## src/rtl/irq_dispatch.sv

```systemverilog
// -----------------------------------------------------------------------------
// irq_dispatch
//
// Interrupt initiator for the register group's interrupt port. Rising edges on
// irq_in are latched into per-line pending bits. When interrupts are globally
// enabled (sys[0]) and some pending line is enabled, the lowest-numbered such
// line is selected and fetch is stalled until the pipeline has drained and a
// valid resume address is available. A one-cycle interrupt_ask then carries the
// vector address and the return address to the register group, which loads
// pc/ipc and clears sys (disabling further interrupts).
//
// Ports
//   clk            clock, all state on posedge
//   all_rst_n      asynchronous active-low reset
//   irq_in         request lines, rising edge = request
//   irq_en         per-line enable mask
//   sys            sys register, bit0 = global interrupt enable
//   pipe_busy      1 while any write-back is still in flight
//   resume_pc      address of the next instruction to execute
//   resume_valid   resume_pc is meaningful this cycle
//   pc_stop_req    stall request for fetch
//   interrupt_ask  one-cycle strobe to the register group
//   interrupt_pc   vector address, valid with interrupt_ask
//   interrupt_ipc  return address, valid with interrupt_ask
//   interrupt      pipeline tag, identical to interrupt_ask
//   interrupt_num  number of the line being taken, valid with interrupt_ask
//   pending        pending latches, for debug/status
// -----------------------------------------------------------------------------
module irq_dispatch #(
    parameter int          NUM_IRQ    = 8,
    parameter logic [31:0] VEC_BASE   = 32'h0000_0100,
    parameter int          VEC_STRIDE = 4
) (
    input  logic               clk,
    input  logic               all_rst_n,
    input  logic [NUM_IRQ-1:0] irq_in,
    input  logic [NUM_IRQ-1:0] irq_en,
    input  logic [31:0]        sys,
    input  logic               pipe_busy,
    input  logic [31:0]        resume_pc,
    input  logic               resume_valid,
    output logic               pc_stop_req,
    output logic               interrupt_ask,
    output logic [31:0]        interrupt_pc,
    output logic [31:0]        interrupt_ipc,
    output logic               interrupt,
    output logic [7:0]         interrupt_num,
    output logic [NUM_IRQ-1:0] pending
);

    localparam int IDXW  = (NUM_IRQ > 1) ? $clog2(NUM_IRQ) : 1;
    // Stride is a power of two, so the vector offset is a plain shift.
    localparam int SHIFT = $clog2(VEC_STRIDE);

    typedef enum logic [1:0] {
        ST_IDLE,   // waiting for an enabled pending request
        ST_DRAIN,  // fetch stalled, waiting for the pipeline to empty
        ST_ASK,    // one-cycle strobe to the register group
        ST_HOLD    // gap cycle while the sys clear becomes visible
    } state_t;

    state_t             state_q, state_d;
    logic [NUM_IRQ-1:0] irq_hist_q;
    logic [NUM_IRQ-1:0] pending_q, pending_d;
    logic [NUM_IRQ-1:0] rise;
    logic [NUM_IRQ-1:0] cand;
    logic               cand_any;
    logic [IDXW-1:0]    cand_idx;
    logic [IDXW-1:0]    sel_q, sel_d;
    logic               take;

    // Only the global enable bit of sys matters here.
    logic unused_sys_hi;
    assign unused_sys_hi = ^sys[31:1];

    // Edges seen this cycle count as requests immediately, so a request can
    // leave IDLE on the same clock edge that latches it.
    assign rise = irq_in & ~irq_hist_q;
    assign cand = (pending_q | rise) & irq_en;

    // Lowest index wins: scan from the top so the last hit is the lowest.
    always_comb begin
        // NOTE: every signal written here gets a default first; a path that
        // leaves one unassigned would infer a latch.
        cand_any = 1'b0;
        cand_idx = '0;
        for (int i = NUM_IRQ - 1; i >= 0; i--) begin
            if (cand[i]) begin
                cand_any = 1'b1;
                cand_idx = IDXW'(i);
            end
        end
    end

    // Next-state logic
    always_comb begin
        state_d   = state_q;
        sel_d     = sel_q;
        pending_d = pending_q | rise;
        case (state_q)
            ST_IDLE: begin
                if (sys[0] && cand_any) begin
                    state_d = ST_DRAIN;
                    sel_d   = cand_idx;
                end
            end
            ST_DRAIN: begin
                // Abandon without consuming the request; it stays pending.
                // The selected line is never preempted by a later arrival.
                if (!sys[0] || !irq_en[sel_q]) begin
                    state_d = ST_IDLE;
                end else if (!pipe_busy && resume_valid) begin
                    state_d = ST_ASK;
                end
            end
            ST_ASK: begin
                // Consume the taken request unless a fresh edge on the same
                // line arrives in this very cycle.
                pending_d[sel_q] = rise[sel_q];
                state_d          = ST_HOLD;
            end
            ST_HOLD: begin
                state_d = ST_IDLE;
            end
            default: begin
                state_d = ST_IDLE;
            end
        endcase
    end

    assign take = (state_q == ST_DRAIN) && (state_d == ST_ASK);

    // State, request latches and edge history
    always_ff @(posedge clk or negedge all_rst_n) begin
        if (!all_rst_n) begin
            state_q    <= ST_IDLE;
            sel_q      <= '0;
            pending_q  <= '0;
            // Cleared history makes a line already high at release an edge.
            irq_hist_q <= '0;
        end else begin
            // NOTE: sequential state uses non-blocking assignments so every
            // register samples the pre-edge values regardless of order.
            state_q    <= state_d;
            sel_q      <= sel_d;
            pending_q  <= pending_d;
            irq_hist_q <= irq_in;
        end
    end

    // Registered outputs, decoded from the next state so they line up with it
    always_ff @(posedge clk or negedge all_rst_n) begin
        if (!all_rst_n) begin
            pc_stop_req   <= 1'b0;
            interrupt_ask <= 1'b0;
            interrupt_pc  <= '0;
            interrupt_ipc <= '0;
            interrupt_num <= '0;
        end else begin
            pc_stop_req   <= (state_d == ST_DRAIN) || (state_d == ST_ASK);
            interrupt_ask <= (state_d == ST_ASK);
            // Payload only changes on entry to ASK and holds otherwise.
            if (take) begin
                interrupt_pc  <= VEC_BASE + (32'(sel_q) << SHIFT);
                interrupt_ipc <= resume_pc;
                interrupt_num <= 8'(sel_q);
            end
        end
    end

    assign interrupt = interrupt_ask;
    assign pending   = pending_q;

endmodule

```

## config.mk

```make
export PLATFORM = ihp-sg13g2
export DESIGN_NAME = irq_dispatch
export DESIGN_NICKNAME = d
export VERILOG_FILES = /design/src/rtl/irq_dispatch.sv
export SDC_FILE = /design/constraint.sdc
export NUM_CORES = 1
export LEC_CHECK = 0
export BUFFER_PORTS_ARGS = -buffer_cell sg13g2_buf_4
export CORE_MARGIN = 17
export CORE_UTILIZATION = 45
export CTS_BUF_LIST = sg13g2_buf_4 sg13g2_buf_8
export DETAILED_ROUTE_END_ITERATION = 10
export HOLD_SLACK_MARGIN = 0.03
export MAX_ROUTING_LAYER = Metal4
export PLACE_DENSITY = 0.8
export SLEW_MARGIN = 20
export SYNTH_ARGS = -nofsm -noshare
export SYNTH_HDL_FRONTEND = slang
export SYNTH_SLANG_ARGS = --single-unit
```

## constraint.sdc

```tcl
create_clock -name clk -period 1.9 [get_ports clk]
set_clock_uncertainty 0.2 [all_clocks]
set_input_delay 0.19 -clock clk [delete_from_list [all_inputs] [get_ports clk]]
set_output_delay 0.19 -clock clk [all_outputs]
set_load 0.005 [all_outputs]
```

==> impl_metrics.ini, run 1 <==
[synthesis]
ys_ff_latch = 59
synth-seq-area-share_pct = 58.3
synth.distinct_cells = 24
synth_warnings = 1
synth_top_area_share_pct = 58.3
synthCells = 232
syn_area_per_cell_um2 = 21.4
mappedNetlistArea_um2 = 4960
synth_area_leaders = dfrbpq_1 58%, mux2_1 16%, buf_1 5.7%
synth_top_area_cell = dfrbpq_1

[clock_network]
cts_made_buffers = 17
postCtsSetupRepairBufs = 0
insertion_delay_ns = 0.33
cts.reportedPaths.clkPinSlew_ns = 0.03
cts_sinks = 59
cts_htree_levels = 4
clockBufferDepth = 2
cts_root_buf = buf_4
cts_tree = built

[floorplan]
io_pins = 167
die_w_um = 139
start_util_pct = 46.4
die-area_um2 = 19300
die_y_um = 139
nWellTaps = 0
rows = 27
core_area_um2 = 10700

[placed_design]
hpwl_um = 8300
io_buffers = 102
dpl_worst_slack_ns = 0.128
gp_congestion = 0.646

[sta]
min_period_ns = 1.72
grt_setup_unrepaired = no
maxSlewHeadroom_pct = 83.7
hold_viol_final = 0
finalMaxSlewViolations = 0
tightest_slew_ns = 0.408
min_period_over_period_pct = 90.5
setup_viol = 0
setup_tns_ns = 0
drv_fanout = 1
fmax_mhz = 582
fin_ws_ns = 0.181

[route]
viasPerCell = 4.94
remaining_drc_errors = 0
drtPass1Iterations = 4
wl_per_cell_um = 26.3
wl_um = 10800
drt-initial-drc-count = 83
num_vias = 2032
drtAntennaViolNets = 0

[grt]
grt_pass1_wl_um = 16600
grt_pass1_vias = 2345
antenna_found_initial = 0
grt_util_all_layers_pct = 10.9
grt_max_degree = 17
grt_overflow_total = 0

[finish]
drive_above_1_share_pct = 29.9
layout_commonest_cell = buf_4
nets = 492
antenna_cells = 0
final_cell_mix = 105 x buf_4, 59 x dfrbpq_1, 47 x dlygate4sd3_1
area_growth_pct = 52.9

[worst_hold_path]
min_path_type = primary input to flop

[critical_path]
arrival_ns = 1.73
criticalPathCategory = flop to flop
critical_path_required_ns = 1.91
start_kind = flop
end_kind = flop
crit_fanout = 8

[flow_run]
cap_viol_max_count = 0

[pwr]
leakagePower_nw = 273
ir_worst_vdd_uv = 8650
finalPower_mw = 4.59
p_per_area_nw_per_um2 = 605

[outcome]
violations = max-fanout violations
status = finished, violations left
==> worst max-delay path, cell delays in order, from the launching register on <==
cell	delay, ns
dfrbpq_1	0.31
mux4_1	0.23
mux2_1	0.11
nand4_1	0.16
nand2b_2	0.22
buf_4	0.13
buf_4	0.11
mux2_1	0.13
==> routing by layer <==
metal | wire length [um] | part of all wire, % | GRT usage (%)
Metal2 | 6300 | 58 | 21.3
Metal3 | 4410 | 41 | 11.3
Metal4 | 97 | 0.90 | 0
Metal5 | 0 | 0 | -
==> cells by family after synthesis <==
kind of cell	count (synthesis)	share of synthesized area, %
flip-flops	59	58.3
AND/OR/NAND/NOR	59	10.3
buffers and inverters	52	9.74
multiplexers	47	18.8
AO/OA/AOI/OAI	14	2.67
other	1	0.146
==> final cells by class <==
class	count	area (um2)
Fill cell	458	3100
Sequential cell	59	2890
Timing Repair Buffer	170	2420
Multi-Input combinational cell	120	1580
Clock buffer	17	392
Tie cell	33	240
Inverter	7	38.1
Clock inverter	5	27.2
==> power by group <==
part	switching [mW]	total (mW)	internal, mW
clock	0.347	0.987	0.640
sequential	0.189	2.44	2.25
combinational	0.355	1.16	0.807
total	0.891	4.59	3.70
==> sequential cells by signal (all words and copies together), names as in the netlist <==
register,cells
sel_q,3
irq_hist_q,8
state_q,2
interrupt_pc,2
interrupt_ipc,32
interrupt_num,2
pc_stop_req,1
pending,8
interrupt,1
==> timing repair <==
action,4_1_cts,5_1_grt
gates resized for setup,0,1
hold buffers,47,0
endpoints found under the setup margin,0,8
endpoints found under the hold margin,59,0
==> stage by stage <==
step                hold slack, ns  util (%)  instances  cell area [um2]
finish                      0.0548      71.0        411             7580
global route                0.0614      71.0        411             7580
CTS                         0.0439      71.0        411             7580
detailed placement          0.0851      59.9        342             6390
global placement            0.0784      59.9        342             6390
floorplan                   0.0222         -        264             5190
==> worst paths after layout <==
check                      slack, ns  cells past startpoint                end            start
max reg2reg                     0.18                      7  interrupt_ipc[28]         sel_q[2]
max                             0.18                      7  interrupt_ipc[28]         sel_q[2]
min                             0.05                      5           sel_q[2]        irq_en[5]
min in group asynchronous       0.25                      2  interrupt_ipc[26]        all_rst_n
max in group asynchronous       0.69                      4      irq_hist_q[0]        all_rst_n
min reg2reg                     0.09                      1    interrupt_pc[8]  interrupt_pc[8]
==> synth_stat cells (all sizes together) <==
| cell type | count |
|---|---|
| a21oi | 5 |
| a221oi | 1 |
| and2 | 1 |
| buf | 45 |
| dfrbpq | 59 |
| inv | 7 |
| mux2 | 43 |
| mux4 | 4 |
| nand2 | 11 |
| nand2b | 14 |
| nand3 | 3 |
| nand3b | 1 |
| nand4 | 2 |
| nor2 | 9 |
| nor2b | 10 |
| nor3 | 6 |
| o21ai | 8 |
| or2 | 2 |
| tielo | 1 |
Power figures use the tool's default switching activity.
==> run 2, diff against run 1 <==
--- a/config.mk
+++ b/config.mk
@@ -8,8 +8,9 @@
 export BUFFER_PORTS_ARGS = -buffer_cell sg13g2_buf_4
 export CORE_MARGIN = 17
 export CORE_UTILIZATION = 45
-export CTS_BUF_LIST = sg13g2_buf_4 sg13g2_buf_8
+export CTS_BUF_LIST = sg13g2_buf_4 sg13g2_buf_8 sg13g2_buf_16
 export DETAILED_ROUTE_END_ITERATION = 10
+export GPL_TIMING_DRIVEN = 0
 export HOLD_SLACK_MARGIN = 0.03
 export MAX_ROUTING_LAYER = Metal4
 export PLACE_DENSITY = 0.8
==> impl_metrics.ini, run 2 (same netlist as run 1, synthesis figures left out) <==
[critical_path]
end_kind = flop
rr_worst_depth = 11
cpPeakStageDelay_ns = 0.40
timing.rr.end = interrupt_ipc[24]
rrSetupSlack_ns = 0.11
path_buf_inv = 4
crit_fanout = 3
crit_chain = dlygate4sd3_1, buf_4, nor2b_2, o21ai_1, nand2_1, nand3_1, dlygate4sd3_1, a21oi_1, dlygate4sd3_1, mux2_1
crit_family = buffers and inverters
crit_slowest_cell = dlygate4sd3_1
crit_top_cell = dlygate4sd3_1
arrival_ns = 1.94
reg2reg_from = sel_q[2]
criticalPathCategory = primary input to flop
critical_path_required_ns = 2.03
start_kind = primary input

[finish]
final_cell_mix = 106 x buf_4, 61 x dlygate4sd3_1, 58 x buf_1, 58 x dfrbpq_1, 43 x mux2_1
utilization_pct = 81.1
regMostFlops = interrupt_ipc
multiInputGateArea_um2 = 1580
largest_reg_flops = 32
instances_no_fill = 472
final-seq-area_um2 = 2890
drive_above_1_share_pct = 28.2
antenna_cells = 0
area_growth_pct = 74.6
nets = 553
layout_commonest_cell = buf_4
fill_cells = 375

[pwr]
finalPower_mw = 5.53
p_per_area_nw_per_um2 = 638
leakagePower_nw = 232
ir_worst_vdd_uv = 8010

[floorplan]
start_util_pct = 46.4
die-area_um2 = 19300
die_w_um = 139
nWellTaps = 0
die_y_um = 139
core_area_um2 = 10700
rows = 27
io_pins = 167

[sta]
hold_viol_final = 0
tightest_slew_ns = 0.324
drv_fanout = 1
min_period_ns = 1.81
finalMaxSlewViolations = 0
setup_viol = 0
min_period_over_period_pct = 95.2
fin_ws_ns = 0.0911
maxSlewHeadroom_pct = 87.1
setup_tns_ns = 0
fmax_mhz = 553

[route]
remaining_drc_errors = 0
num_vias = 2322
wl_per_cell_um = 25.8
wl_um = 12200
drtPass1Iterations = 4
drt-initial-drc-count = 153
drtAntennaViolNets = 0
viasPerCell = 4.92

[placed_design]
dp_cells = 382
gp_congestion = 0.644
io_buffers = 102
hpwl_um = 8700
dpl_worst_slack_ns = -0.517

[grt]
grt_util_all_layers_pct = 12.3
antenna_found_initial = 0
grt_pass1_wl_um = 18600
grt_max_degree = 17
grt_overflow_total = 0
grt_pass1_vias = 2587

[worst_hold_path]
hold_start = irq_en[7]
min_path_type = primary input to flop
hold_path_depth = 5
min_to = sel_q[1]

[clock_network]
cts_made_buffers = 17
cts_htree_levels = 4
cts_root_buf = buf_4
clockBufferDepth = 2
cts_tree = built
cts_sinks = 59
cts.reportedPaths.clkPinSlew_ns = 0.03
insertion_delay_ns = 0.45

[flow_run]
cap_viol_max_count = 0

[outcome]
status = finished, violations left
violations = max-fanout violations
-- run 2: power breakdown --
| group | internal [mW] | switching [mW] | total [mW] |
|---|---|---|---|
| sequential | 2.25 | 0.164 | 2.41 |
| combinational | 0.940 | 0.424 | 1.36 |
| clock | 1.29 | 0.459 | 1.75 |
| total | 4.48 | 1.05 | 5.53 |
-- run 2: per-layer routing --
metal	GRT usage, %	routed length [um]	vias up
Metal1	-	-	1247
Metal2	24.7	7250	1035
Metal3	12.2	4690	40
Metal5	-	0	-
Metal4	0	241	0
-- run 2: worst max path at each step --
stage                   endpoint  cells after the start       from
2_1_floorplan  interrupt_ipc[16]                      8   sel_q[2]
3_3_place_gp   interrupt_ipc[23]                      8   sel_q[2]
3_5_place_dp   interrupt_ipc[31]                     11   sel_q[2]
4_1_cts         interrupt_ipc[6]                      9   sel_q[2]
5_1_grt               state_q[0]                      9  irq_in[2]
6_report                sel_q[1]                     10  irq_in[6]
-- run 2: metrics by stage --
stage / cell area (um2) / hold slack [ns]
final: 8660 / 0.0836
after detailed placement: 6790 / 0.0863
after global routing: 8660 / 0.0865
after global placement: 6670 / 0.0751
after floorplan: 5190 / 0.0222
after CTS: 8640 / 0.0637
-- run 2: layout make-up --
| cell class | count | area share (%) |
|---|---|---|
| tie cells | 33 | 2.77 |
| clock buffers | 17 | 8.55 |
| repair buffers | 186 | 31.0 |
| inverters | 7 | 0.440 |
| plain buffers | 45 | 5.24 |
| multi-input cells | 120 | 18.3 |
| clock inverters | 5 | 0.314 |
| flip-flops and latches | 59 | 33.4 |
-- run 2: worst min-delay path, delay by kind of cell --
kind,cells,cell delay [ns]
AOI/OAI and AO/OA,2,0.21
buffers and inverters,1,0.07
muxes,1,0.15
and+or+nand+nor,1,0.07
-- run 2: repair_timing --
item                       4_1_cts  5_1_grt
setup buffers                    1        6
hold endpoints to repair        56        0
setup endpoints to repair       34       19
hold buffers                    64        0
gates resized for setup          9        4
pin swaps                        1        2
==> run 3, diff against run 2 <==
--- a/config.mk
+++ b/config.mk
@@ -7,13 +7,13 @@
 export LEC_CHECK = 0
 export BUFFER_PORTS_ARGS = -buffer_cell sg13g2_buf_4
 export CORE_MARGIN = 17
-export CORE_UTILIZATION = 45
+export CORE_UTILIZATION = 46
 export CTS_BUF_LIST = sg13g2_buf_4 sg13g2_buf_8 sg13g2_buf_16
 export DETAILED_ROUTE_END_ITERATION = 10
 export GPL_TIMING_DRIVEN = 0
 export HOLD_SLACK_MARGIN = 0.03
 export MAX_ROUTING_LAYER = Metal4
-export PLACE_DENSITY = 0.8
+export PLACE_DENSITY = 0.82
 export SLEW_MARGIN = 20
 export SYNTH_ARGS = -nofsm -noshare
 export SYNTH_HDL_FRONTEND = slang
==> impl_metrics.ini, run 3 (same netlist as run 1, synthesis figures left out) <==
[outcome]
status = finished, violations left
violations = max-fanout violations

[floorplan]
io_pins = 167
die_w_um = 138
start_util_pct = 48.9
nWellTaps = 0
die_y_um = 138
core_area_um2 = 10100
rows = 26
die-area_um2 = 19000

[sta]
fmax_mhz = 553
min_period_over_period_pct = 95.2
setup_tns_ns = 0
fin_ws_ns = 0.0915
setup_viol = 0
finalMaxSlewViolations = 0
drv_fanout = 1
grt_setup_unrepaired = no
maxSlewHeadroom_pct = 87.0
hold_viol_final = 0
tightest_slew_ns = 0.325
min_period_ns = 1.81

[finish]
nets = 550
antenna_cells = 0
regMostFlops = interrupt_ipc
final_cell_mix = 107 x buf_4, 61 x dlygate4sd3_1, 58 x dfrbpq_1
layout_commonest_cell = buf_4
area_growth_pct = 74.1
utilization_pct = 85.1
largest_reg_flops = 32
fin_area_um2 = 8630
instances_no_fill = 469
drive_above_1_share_pct = 28.4

[grt]
grt_max_degree = 17
grt_util_all_layers_pct = 13.3
antenna_found_initial = 0
grt_overflow_total = 0
grt_pass1_wl_um = 19600
grt_pass1_vias = 2561

[critical_path]
criticalPathCategory = flop to flop
end_kind = flop
start_kind = flop
crit_fanout = 8
arrival_ns = 1.94
critical_path_required_ns = 2.03

[pwr]
p_int_mw = 4.47
power.net_switching_mw = 1.09
leakagePower_nw = 202
pwr-share-clk_pct = 31.5
combPwrFrac_pct = 24.8
pwr-share-seq_pct = 43.7
ir_worst_vdd_uv = 7360
p_per_area_nw_per_um2 = 644
switching_share_pct = 19.6

[clock_network]
cts_made_buffers = 17
cts_sinks = 59
insertion_delay_ns = 0.45
cts.reportedPaths.clkPinSlew_ns = 0.03
cts_tree = built
cts_htree_levels = 4
cts_root_buf = buf_4
clockBufferDepth = 2

[route]
drt-initial-drc-count = 127
drtPass1Iterations = 4
remaining_drc_errors = 0
num_vias = 2379
drtAntennaViolNets = 0
wl_per_cell_um = 27.7
wl_um = 13000
viasPerCell = 5.07

[placed_design]
io_buffers = 102
dp_cells = 381
placed_area_um2 = 6780
hpwl_um = 8950
gp_congestion = 0.652
dpl_worst_slack_ns = -0.524

[worst_hold_path]
min_path_type = primary input to asynchronous set/reset pin

[flow_run]
cap_viol_max_count = 0
==> run 3: through the flow <==
| step | power, mW | hold slack, ns |
|---|---|---|
| final | 5.56 | 0.0677 |
| after global routing | 5.77 | 0.0858 |
| after CTS | 5.52 | 0.0565 |
| after detailed placement | 3.63 | 0.0862 |
| after global placement | 3.58 | 0.0761 |
| after floorplan | 2.92 | 0.0222 |
==> run 3: worst paths after layout <==
kind / slack [ns] / cells past startpoint / end / from
max: 0.09 / 11 / interrupt_ipc[20] / sel_q[2]
min: 0.07 / 3 / interrupt_ipc[24] / all_rst_n
max reg2reg: 0.09 / 11 / interrupt_ipc[20] / sel_q[2]
min reg2reg: 0.09 / 1 / interrupt_pc[8] / interrupt_pc[8]
max in group asynchronous: 1.10 / 4 / interrupt_ipc[11] / all_rst_n
min in group clk: 0.09 / 1 / interrupt_pc[8] / interrupt_pc[8]
==> run 3: final cells by class <==
| class | count | area [um2] |
|---|---|---|
| repair buffers | 183 | 2670 |
| clock inverters | 5 | 27.2 |
| flip-flops and latches | 59 | 2890 |
| tie cells | 33 | 240 |
| inverters | 7 | 38.1 |
| plain buffers | 45 | 445 |
| fillers | 316 | 1510 |
| clock buffers | 17 | 740 |
| multi-input cells | 120 | 1580 |
==> run 3: worst max-delay path, stage by stage (launching register included) <==
cell	delay [ns]
dfrbpq_2	0.21
buf_8	0.08
buf_4	0.12
mux4_1	0.24
mux2_1	0.12
nand4_1	0.05
nand2b_2	0.11
buf_8	0.08
buf_8	0.09
buf_16	0.08
buf_4	0.11
mux2_1	0.17
==> run 3: repair_timing <==
| action | CTS | global route |
|---|---|---|
| setup buffers | 1 | 3 |
| resized for setup | 9 | 4 |
| endpoints found under the setup margin | 34 | 25 |
| hold buffers | 62 | 0 |
| pin swaps | 1 | 2 |
| hold endpoints to repair | 55 | 0 |
==> run 3: power by group through the flow <==
stage          clock network, mW  logic [mW]  registers, mW
2_1_floorplan                  0       0.531           2.39
3_3_place_gp                   0        1.17           2.41
3_5_place_dp                   0        1.21           2.42
4_1_cts                     1.76        1.34           2.42
5_1_grt                     1.83        1.47           2.46
6_report                    1.75        1.38           2.43
==> run 3: layer usage <==
metal	global-route usage (%)	up-vias	wire, um	part of all wire (%)
Metal1	-	1237	-	-
Metal2	28.1	1097	7910	61
Metal3	12.2	45	4780	37
Metal4	0	0	282	2.2
Metal5	-	-	0	0
